$ cat src/rtl/mar_arbiter.sv
//==============================================================================
// mar_arbiter : round-robin sequencer for a two-stage memory address register
// Revision    : 1.0
//==============================================================================
`default_nettype none

module mar_arbiter #(
  parameter int AW      = 16,
  parameter int TIMEOUT = 15
) (
  input  logic          clk,
  input  logic          rst_n,
  input  logic          f_req,
  input  logic [AW-1:0] f_addr,
  output logic          f_ack,
  input  logic          d_req,
  input  logic [AW-1:0] d_addr,
  output logic          d_ack,
  output logic [AW-1:0] mar_addr,
  output logic          mar_en,
  output logic          mar_en1,
  output logic          mem_req,
  input  logic          mem_ack,
  output logic          err,
  output logic          busy,
  output logic          gnt_d
);

  typedef enum logic [2:0] {
    S_IDLE = 3'd0,
    S_LOAD = 3'd1,
    S_XFER = 3'd2,
    S_MEM  = 3'd3,
    S_DONE = 3'd4
  } state_t;

  localparam logic [7:0] CNT_LAST = 8'(TIMEOUT - 1);

  state_t        state, state_nxt;
  logic [AW-1:0] addr_q, addr_nxt;
  logic          gnt_q, gnt_nxt;
  logic [7:0]    cnt, cnt_nxt;
  logic          to_flag, to_flag_nxt;
  logic          win_d;

  // On a tie the requester not served last wins.
  assign win_d = (f_req && d_req) ? ~gnt_q : d_req;

  always_ff @(posedge clk or negedge rst_n) begin
    if (!rst_n) begin
      state   <= S_IDLE;
      addr_q  <= '0;
      gnt_q   <= 1'b0;
      cnt     <= '0;
      to_flag <= 1'b0;
    end else begin
      state   <= state_nxt;
      addr_q  <= addr_nxt;
      gnt_q   <= gnt_nxt;
      cnt     <= cnt_nxt;
      to_flag <= to_flag_nxt;
    end
  end

  always_comb begin
    state_nxt   = state;
    addr_nxt    = addr_q;
    gnt_nxt     = gnt_q;
    cnt_nxt     = cnt;
    to_flag_nxt = to_flag;
    case (state)
      S_IDLE: begin
        if (f_req || d_req) begin
          gnt_nxt   = win_d;
          addr_nxt  = win_d ? d_addr : f_addr;
          state_nxt = S_LOAD;
        end
      end
      S_LOAD: state_nxt = S_XFER;
      S_XFER: begin
        cnt_nxt   = '0;
        state_nxt = S_MEM;
      end
      S_MEM: begin
        cnt_nxt = cnt + 8'd1;
        // A late ack on the final wait cycle still counts as success.
        if (mem_ack) begin
          to_flag_nxt = 1'b0;
          state_nxt   = S_DONE;
        end else if (cnt == CNT_LAST) begin
          to_flag_nxt = 1'b1;
          state_nxt   = S_DONE;
        end
      end
      S_DONE:  state_nxt = S_IDLE;
      default: state_nxt = S_IDLE;
    endcase
  end

  assign mar_addr = addr_q;
  assign mar_en   = (state == S_LOAD);
  assign mar_en1  = (state == S_XFER);
  assign mem_req  = (state == S_MEM);
  assign f_ack    = (state == S_DONE) && !gnt_q;
  assign d_ack    = (state == S_DONE) &&  gnt_q;
  assign err      = (state == S_DONE) &&  to_flag;
  assign busy     = (state != S_IDLE);
  assign gnt_d    = gnt_q;

endmodule

`default_nettype wire

$ cat config.mk
export PLATFORM = asap7
export DESIGN_NAME = mar_arbiter
export DESIGN_NICKNAME = d
export VERILOG_FILES = /design/src/rtl/mar_arbiter.sv
export SDC_FILE = /design/constraint.sdc
export NUM_CORES = 1
export LEC_CHECK = 0
export BUFFER_PORTS_ARGS = -buffer_cell BUFx2_ASAP7_75t_R
export CORE_AREA = 1 1 10.7 6.1
export CORNER = BC
export DETAILED_ROUTE_END_ITERATION = 16
export DIE_AREA = 0 0 11.7 7.1
export GPL_ROUTABILITY_DRIVEN = 1
export PLACE_DENSITY = 0.95
export SYNTH_ARGS = -nofsm -noshare
export SYNTH_HDL_FRONTEND = slang
export SYNTH_SLANG_ARGS = --single-unit
$ cat constraint.sdc
# times in ps, capacitances in fF
create_clock -name clk -period 449 [get_ports clk]
set_clock_uncertainty 5 [all_clocks]
set_input_delay 67.35 -clock clk [delete_from_list [all_inputs] [get_ports clk]]
set_output_delay 67.35 -clock clk [all_outputs]
set_load 5 [all_outputs]
==> flow_summary.yaml, run 1 <==
detailed_routing:
  avgRoutedWirePerCell_um: 1.892
  totalWireLength_um: 545
  drtIter0Drc: 62
  ant_nets: 0
  via_per_inst: 6.840
  num_vias: 1970
  drt_pre_antenna_iters: 4
  drc: 0
flow_run:
  max-cap-violations: 0
worst_setup_path:
  crit_path_frequent_cell: "INVx1"
  startpoint: "state[0]"
  crit_path_max_incr_delay_ps: 68
  reg2reg_slack_ps: 201
  crit_slowest_cell: "DFFASRHQNx1"
  cp-endpoint: "mar_en1"
  path_class: "reg -> out"
  crit_arrival_ps: 187
  end_kind: "primary output"
  crit_chain: "INVx1, OR3x1, INVx1, BUFx2"
  ff2ff_path_depth: 4
  timing.rr.end: "mar_addr[8]"
  critPathRequiredTime_ps: 377
  start_kind: "register"
  critPathMaxFanout: 8
  r2r-start: "state[1]"
place:
  dp_hpwl_um: 413.2
  place_congestion: 0.5364
  pre_cts_slack_ps: 175.8
  place_inst: 280
  io_buffers: 60
timing:
  finalSetupTns_ps: 0
  timing.fmax_ghz: 3.856
  layout_min_cycle_time_ps: 259.4
  slew_viol_final: 0
  postLayoutSetupSlackWorst_ps: 189.6
  rsz0062_at_grt: "false"
  finalSetupViolCount: 0
  fin_crit_sh_pct: 57.77
  worst_pin_slew_ps: 237.8
  slew_headroom_pct: 25.69
  finalHoldViolations: 0
global_routing:
  gr-total-overflow: 0
  track_usage_pct: 8.341
  grt_pass1_wl_um: 892
  grt_max_degree: 33
  grt_pass1_vias: 1828
final_layout:
  area_growth_pct: 25.14
  multiInputGateArea_um2: 11.78
  diodes: 0
  drive_gt1_share_pct: 40.48
  layout.nets: 288
  layout.cells.non_filler: 288
  fill_cells: 247
  regArea_um2: 10.99
floorplanning:
  die_h_um: 7.100
  initial_core_util_pct: 53.82
  rows: 18
  io_pins: 61
  core-area_um2: 46.98
  fp.dieArea_um2: 83.07
  die_w_um: 11.70
cts:
  cts_setup_buffers: 0
  clkLatencyLatePin_ps: 37
  cts_max_path_buffers: 2
  cts_buffers: 5
  ctsHoldBuffers: 0
  post_cts_resized: 0
  cts_tree: "done"
  clock_sinks: 29
  h-tree-depth: 2
  root_buffer: "BUFx2"
  path_clk_slew_ps: 21
worst_hold_path:
  min_from: "mem_ack"
  hold_class: "in -> reg"
logic_synthesis:
  synth_cell_types: 31
  yosysSeqAreaShare_pct: 43.48
  synth_cells: 168
  ys_warn_count: 1
  ys_ff_latch: 29
  yosysTopAreaCellShare_pct: 43.48
  synthTopCellsByArea: "DFFASRHQNx1 (43%), AOI211x1 (11%), OA211x2 (8.3%)"
  synth.avg_cell_area_um2: 0.1505
  netlist_area_um2: 25.28
  synth_top_cell_by_area: "DFFASRHQNx1"
power_and_ir_drop:
  p_total_mw: 0.5635
  power_leakage_nw: 13.70
  p_per_area_nw_per_um2: 17810
  vdd_drop_max_mv: 5.640
status:
  outcome: "finished, final reports clean"
cells in the mapped netlist:
cell type,number
AND5x1,1
AND3x4,1
OR4x1,2
BUFx2,6
AO32x1,1
INVx1,25
OR3x2,1
AOI211x1,16
AND2x2,1
OAI21x1,4
BUFx3,2
OA211x2,18
NOR2x1,5
OAI22x1,2
AND3x2,1
AOI22x1,1
OR3x1,6
BUFx6f,4
OA22x2,1
XOR2x2,1
OR5x1,2
OR2x2,3
INVx2,3
NAND2x1,6
DFFASRHQNx1,29
OA21x2,3
AND3x1,4
AO21x1,1
TIEHIx1,1
AOI21x1,16
AND2x4,1
worst min path at each step:
stage | slack, ps | cells past startpoint | to
6_report | 32 | 2 | to_flag
2_1_floorplan | 33 | 1 | mar_addr[0]
5_1_grt | 30 | 2 | to_flag
3_3_place_gp | 35 | 1 | mar_addr[7]
4_1_cts | 31 | 2 | to_flag
3_5_place_dp | 35 | 1 | mar_addr[8]
area by class of cell:
type                    instances  share of cell area [%]
flip-flops and latches         29                   34.75
well taps                      36                   3.318
multi-input cells              98                   37.23
clock buffers                   8                   2.857
inverters                      28                   4.009
repair buffers                 60                   13.82
tie cells                      29                   4.009
critical path, delay by kind of cell (launching register included):
kind / cells / cell delay, ps
buffers and inverters: 3 / 46
and+or+nand+nor: 1 / 35
DFF: 1 / 68
stage by stage:
step / hold slack (ps) / instance area (µm²) / utilization (%)
3_5_place_dp: 34.77 / 30.73 / 65.43
2_1_floorplan: 33.12 / 26.51 / -
4_1_cts: 31.04 / 31.64 / 67.35
3_3_place_gp: 34.64 / 30.73 / 65.43
6_report: 31.84 / 31.64 / 67.35
5_1_grt: 29.89 / 31.64 / 67.35
where the power goes:
| part | internal [mW] | switching [mW] |
|---|---|---|
| sequential | 0.149 | 0.0583 |
| clock | 0.0476 | 0.0346 |
| combinational | 0.110 | 0.165 |
cell families after synthesis:
| logic type | Yosys count | synth area share (%) |
|---|---|---|
| buf+inv | 40 | 9.746 |
| compound gates | 63 | 32.93 |
| simple gates | 34 | 13.03 |
| flops | 29 | 43.48 |
| xor+xnor | 1 | 0.6344 |
| other cells | 1 | 0.1730 |
routing by layer:
layer | part of all wire, % | routed length, µm | vias up | global-route usage [%]
M3 | 41 | 222 | 178 | 13.60
M7 | 0 | 0 | - | 0
M6 | 0 | 0 | 0 | 0
M1 | - | - | 728 | -
M2 | 39 | 212 | 1028 | 21.36
M5 | 4.8 | 26 | 0 | 2.408
M4 | 15 | 84 | 36 | 4.078
sequential cells by signal, summed over array words and instances, names as in the netlist:
| name | cells |
|---|---|
| to_flag | 1 |
| cnt | 8 |
| mar_addr | 16 |
| state | 3 |
| gnt_d | 1 |
placed cells by master (no fill, tap or decap), drive strengths merged:
master and count:
AO21 1, OAI22 2, OR5 2, AOI21 16, XOR2 1, AND3 6
AND2 2, NAND2 6, AOI211 16, AOI22 1, OA21 3, BUF 68
TIEHI 29, OA211 18, OA22 1, OR4 2, INV 28, AND5 1
OR2 3, AO32 1, OR3 7, OAI21 4, DFFASRHQN 29, NOR2 5
(Power assumes the default switching activity.)
==> inputs of run 2 (changes only) <==
CORE_AREA = 1 1 11 6.3   (was 1 1 10.7 6.1)
DIE_AREA = 0 0 12 7.3   (was 0 0 11.7 7.1)
PLACE_DENSITY = 0.91   (was 0.95)
clock period = 255 ps   (was 449 ps; I/O delays follow)
==> run 2 against run 1 <==
Compared with the run above:
- via count up 0.30%
- global-route usage down 0.38 points
- register-to-register slack worse by 150 ps
- die area up 5.5%
- combinational power up 80%
- sequential share of layout area down 0.54 points
- non-clock buffer count up 4
- setup slack worse by 160 ps
- highest routed layer unchanged
==> flow_summary.yaml, run 2 (same netlist as run 1, synthesis figures left out) <==
cts:
  cts_buffers: 5
  cts_max_path_buffers: 2
  cts_setup_buffers: 0
  root_buffer: "BUFx2"
  clkLatencyLatePin_ps: 37
  clock_sinks: 29
  cts_tree: "done"
  path_clk_slew_ps: 22
  h-tree-depth: 2
detailed_routing:
  ant_nets: 0
  avgRoutedWirePerCell_um: 1.895
  num_vias: 1976
  drc: 0
  totalWireLength_um: 557
  drtIter0Drc: 25
  drt_pre_antenna_iters: 4
  via_per_inst: 6.721
timing:
  finalSetupViolCount: 0
  slew_headroom_pct: 68.51
  finalSetupTns_ps: 0
  fin_crit_sh_pct: 90.22
  worst_pin_slew_ps: 100.8
  postLayoutSetupSlackWorst_ps: 24.93
  timing.fmax_ghz: 4.346
  rsz0062_at_grt: "false"
  layout_min_cycle_time_ps: 230.1
  finalHoldViolations: 0
  slew_viol_final: 0
final_layout:
  diodes: 0
  mostFrequentLayoutCells: "BUFx2 (66), DFFASRHQNx1 (29), TIEHIx1 (29)"
  area_growth_pct: 27.10
  final_common_cell: "BUFx2"
  final_core_util_pct: 63.04
  drive_gt1_share_pct: 41.41
  layout.nets: 292
  largest_reg_flops: 16
  fill_cells: 280
global_routing:
  grt_pass1_vias: 1855
  grt_max_degree: 33
  gr-total-overflow: 0
  grt_pass1_wl_um: 878
  track_usage_pct: 7.957
place:
  io_buffers: 60
  dp_hpwl_um: 437.7
  place_congestion: 0.5277
  pre_cts_slack_ps: 65.58
worst_hold_path:
  hold_class: "in -> async"
power_and_ir_drop:
  p_per_area_nw_per_um2: 31030
  power_leakage_nw: 14.15
  vdd_drop_max_mv: 11.17
worst_setup_path:
  path_buf_inv: 3
  r2r-start: "state[1]"
  critPathTopFamily: "flip-flops"
  crit_arrival_ps: 187
  critPathRequiredTime_ps: 212
  start_kind: "register"
  timing.rr.end: "mar_addr[6]"
  crit_slowest_cell: "DFFASRHQNx1"
  crit_path_frequent_cell: "INVx1"
  end_kind: "primary output"
  path_class: "reg -> out"
  ff2ff_path_depth: 5
  crit_chain: "INVx1, OR3x1, INVx1, BUFx2"
  crit_path_max_incr_delay_ps: 69
  reg2reg_slack_ps: 55
  critPathMaxFanout: 8
status:
  outcome: "finished, final reports clean"
floorplanning:
  core-area_um2: 50.97
  io_pins: 61
  initial_core_util_pct: 49.60
  die_h_um: 7.300
  die_w_um: 12
  fp.dieArea_um2: 87.60
  rows: 19
flow_run:
  max-cap-violations: 0
## run 2: worst max path at each step
| stage | from | end | slack (ps) | cells past startpoint |
|---|---|---|---|---|
| floorplan | gnt_d | f_ack | 70 | 4 |
| global placement | state[1] | mar_addr[6] | 69 | 5 |
| detailed placement | state[1] | mar_addr[4] | 66 | 5 |
| CTS | state[0] | mar_en1 | 27 | 4 |
| global route | state[0] | mar_en1 | 20 | 4 |
| finish | state[0] | mar_en1 | 25 | 4 |
## run 2: layout make-up
class | instances | area, µm² | share of cell area [%]
clock buffer | 8 | 0.9477 | 2.949
multi-input combinational | 98 | 11.78 | 36.66
sequential | 29 | 10.99 | 34.21
tap | 38 | 1.108 | 3.448
inverter | 28 | 1.268 | 3.947
tie | 29 | 1.268 | 3.947
timing repair buffer | 64 | 4.768 | 14.84
## run 2: what timing repair did
item / in CTS / in global routing
gates resized for setup: 0 / 0
hold endpoints to repair: 0 / 1
hold buffers: 0 / 1
## run 2: layer usage
layer	wire [µm]	vias to the layer above	global-route usage, %
M3	220	170	12.83
M4	78	34	3.724
M7	0	-	0
M1	-	736	-
M5	26	0	3.009
M6	0	0	0
M2	232	1036	19.79
## run 2: stage by stage
step | hold WS, ps | area [µm²] | std cells | power [mW]
6_report | 4.231 | 32.13 | 294 | 0.9970
5_1_grt | 6.401 | 32.13 | 294 | 1.027
4_1_cts | 0.5230 | 32.06 | 293 | 0.9977
3_5_place_dp | 34.71 | 31.11 | 285 | 0.8526
3_3_place_gp | 34.61 | 31.11 | 285 | 0.8447
2_1_floorplan | 16.35 | 26.51 | 196 | 0.7531
## run 2: power breakdown
part,total (mW),switching [mW],internal [mW]
clock,0.149,0.0609,0.0876
combinational,0.492,0.300,0.192
sequential,0.357,0.0950,0.262
==> inputs of run 3 (changes only) <==
ABC_AREA = 1   (was not set)
CORE_AREA = 1 1 11.6 6.6   (was 1 1 11 6.3)
DIE_AREA = 0 0 12.6 7.6   (was 0 0 12 7.3)
PLACE_DENSITY = 0.92   (was 0.91)
==> run 3 against run 2 <==
Compared with the run above:
- critical path depth is 1 lower
- first-iteration DRC count grew to 3.9 times the previous value
- routed wire length is 12% higher
- core utilization is 0.71 points lower
- setup slack worse by 11 ps
- critical endpoint unchanged
- clock power hardly changed
- via count is 11% higher
- cell count is 18% higher
- maximum frequency is 4.7% lower
- clock-buffer cell count is 1 lower
==> flow_summary.yaml, run 3 <==
status:
  outcome: "finished, final reports clean"
floorplanning:
  rows: 20
  fp.dieArea_um2: 95.76
  core-area_um2: 56.86
  initial_core_util_pct: 51.64
  io_pins: 61
  die_w_um: 12.60
  die_h_um: 7.600
final_layout:
  layout.nets: 342
  area_growth_pct: 20.71
  layout.cells.non_filler: 346
  mostFrequentLayoutCells: "BUFx2 (65), NAND2x1 (36), INVx1 (32)"
  largest_reg_flops: 16
  drive_gt1_share_pct: 40.52
  final_core_util_pct: 62.33
  diodes: 0
  final_common_cell: "BUFx2"
worst_setup_path:
  crit_chain: "INVx1, AND3x1, BUFx2"
  crit_arrival_ps: 198
  end_kind: "primary output"
  critPathRequiredTime_ps: 212
  critPathTopFamily: "flip-flops"
  path_class: "reg -> out"
  critPathMaxFanout: 8
  crit_slowest_cell: "DFFASRHQNx1"
  startpoint: "state[1]"
  path_buf_inv: 2
  start_kind: "register"
  r2r-start: "state[0]"
  crit_path_max_incr_delay_ps: 63
logic_synthesis:
  netlist_area_um2: 29.36
  synth_top_cell_by_area: "DFFASRHQNx1"
  synthTopCellsByArea: "DFFASRHQNx1 (37%), NAND2x1 (11%), OAI21x1 (7.9%)"
  yosysTopAreaCellShare_pct: 37.44
  yosysSeqAreaShare_pct: 37.44
  async_flop_share_pct: 100.0
  synth_cell_types: 29
  synth_most_common_cell: "NAND2x1"
  synth.avg_cell_area_um2: 0.1329
  ys_warn_count: 1
  synth_cells: 221
  synthFlopType: "DFFASRHQNx1"
  synth_commonest_cells: "NAND2x1 (36), INVx1 (32), DFFASRHQNx1 (29), OAI21x1 (20), AND2x2 (18)"
  ys_ff_latch: 29
power_and_ir_drop:
  p_switching_mw: 0.5108
  vdd_drop_max_mv: 12.72
  combPwrFrac_pct: 58.3
  swShare_pct: 48.27
  internal_power_mw: 0.5474
  p_per_area_nw_per_um2: 29860
  power_leakage_nw: 18.46
  power.share.clock_pct: 14.1
  p_total_mw: 1.058
  seq_power_share_pct: 27.6
place:
  dp_hpwl_um: 491.2
  place_congestion: 0.5281
  pre_cts_slack_ps: 39.73
  place_inst: 338
  io_buffers: 60
cts:
  clock_sinks: 29
  cts_buffers: 5
  clkLatencyLatePin_ps: 39
  post_cts_resized: 0
  h-tree-depth: 2
  cts_setup_buffers: 0
  root_buffer: "BUFx2"
  ctsHoldBuffers: 0
  path_clk_slew_ps: 23
  cts_max_path_buffers: 2
  cts_tree: "done"
timing:
  timing.fmax_ghz: 4.142
  postLayoutSetupSlackWorst_ps: 13.54
  slew_headroom_pct: 65.29
  finalHoldViolations: 0
  rsz0062_at_grt: "false"
  fin_crit_sh_pct: 94.69
  finalSetupTns_ps: 0
  worst_pin_slew_ps: 111.1
  finalSetupViolCount: 0
  slew_viol_final: 0
  layout_min_cycle_time_ps: 241.5
detailed_routing:
  totalWireLength_um: 626
  drtIter0Drc: 98
  num_vias: 2193
  via_per_inst: 6.338
  drt_pre_antenna_iters: 4
  avgRoutedWirePerCell_um: 1.809
  drc: 0
  ant_nets: 0
flow_run:
  max-cap-violations: 0
global_routing:
  track_usage_pct: 8.295
  grt_max_degree: 30
  grt_pass1_vias: 1980
  grt_pass1_wl_um: 990
  gr-total-overflow: 0
worst_hold_path:
  hold_class: "in -> async"
==> run 3: cell count changes after synthesis, sizes merged, moves of 4 or more <==
cell	previous run	this run
NOR2	5	15
NAND3	0	4
OAI21	4	20
OR3	7	0
AO21	1	5
AOI21	16	4
AND2	2	19
INV	28	37
AOI211	16	0
NAND2	6	45
==> run 3: cell type report <==
class | instances | area (µm²)
well taps | 40 | 1.166
repair buffers | 61 | 4.461
flip-flops and latches | 29 | 10.99
inverters | 37 | 1.852
clock inverters | 1 | 0.08748
clock buffers | 7 | 0.8311
fillers | 333 | 21.42
multi-input cells | 142 | 14.78
tie cells | 29 | 1.268
==> run 3: worst register-to-register path, delay by kind of cell (launching register included) <==
family | cells | stage delay [ps]
simple gates | 4 | 96
flops | 1 | 64
buf+inv | 1 | 34
==> run 3: routing by layer <==
| metal | GRT usage [%] | up-vias | wire [µm] |
|---|---|---|---|
| M1 | - | 834 | - |
| M5 | 3.822 | 0 | 34 |
| M2 | 21.40 | 1134 | 260 |
| M7 | 0 | - | 0 |
| M4 | 3.558 | 37 | 97 |
| M6 | 0 | 0 | 0 |
| M3 | 12.67 | 188 | 233 |
==> run 3: worst paths after layout <==
check / to / slack, ps / cells after the start
max: mar_en1 / 14 / 3
max reg2reg: mar_addr[1] / 44 / 5
max in group asynchronous: mar_addr[10] / 216 / 1
min in group clk: state[2] / 9 / 3
min reg2reg: to_flag / 41 / 3
min: cnt[2] / 6 / 1
==> run 3: per-stage QoR <==
step / instance area (µm²) / hold WS [ps]
floorplan: 30.59 / 16.35
global placement: 34.53 / 40.05
detailed placement: 34.53 / 41.42
CTS: 35.44 / 7.606
global route: 35.44 / 5.962
finish: 35.44 / 6.271
==> run 3: logic make-up (layout without fill, tap and decap cells) <==
logic type | Yosys count | after routing | synth area share (%)
other | 1 | 29 | 0.1490
buffers and inverters | 49 | 106 | 12.07
DFF | 29 | 29 | 37.44
xor gates and xnor gates | 1 | 1 | 0.5462
and+or+nand+nor | 92 | 92 | 30.83
AOI/OAI and AO/OA | 49 | 49 | 18.97
==> run 3: power by group through the flow <==
| stage | combinational (mW) | clock (mW) | sequential [mW] |
|---|---|---|---|
| after floorplan | 0.578 | 0 | 0.278 |
| after global placement | 0.610 | 0 | 0.296 |
| after detailed placement | 0.617 | 0 | 0.297 |
| after CTS | 0.619 | 0.151 | 0.292 |
| after global routing | 0.644 | 0.155 | 0.295 |
| final | 0.617 | 0.149 | 0.292 |
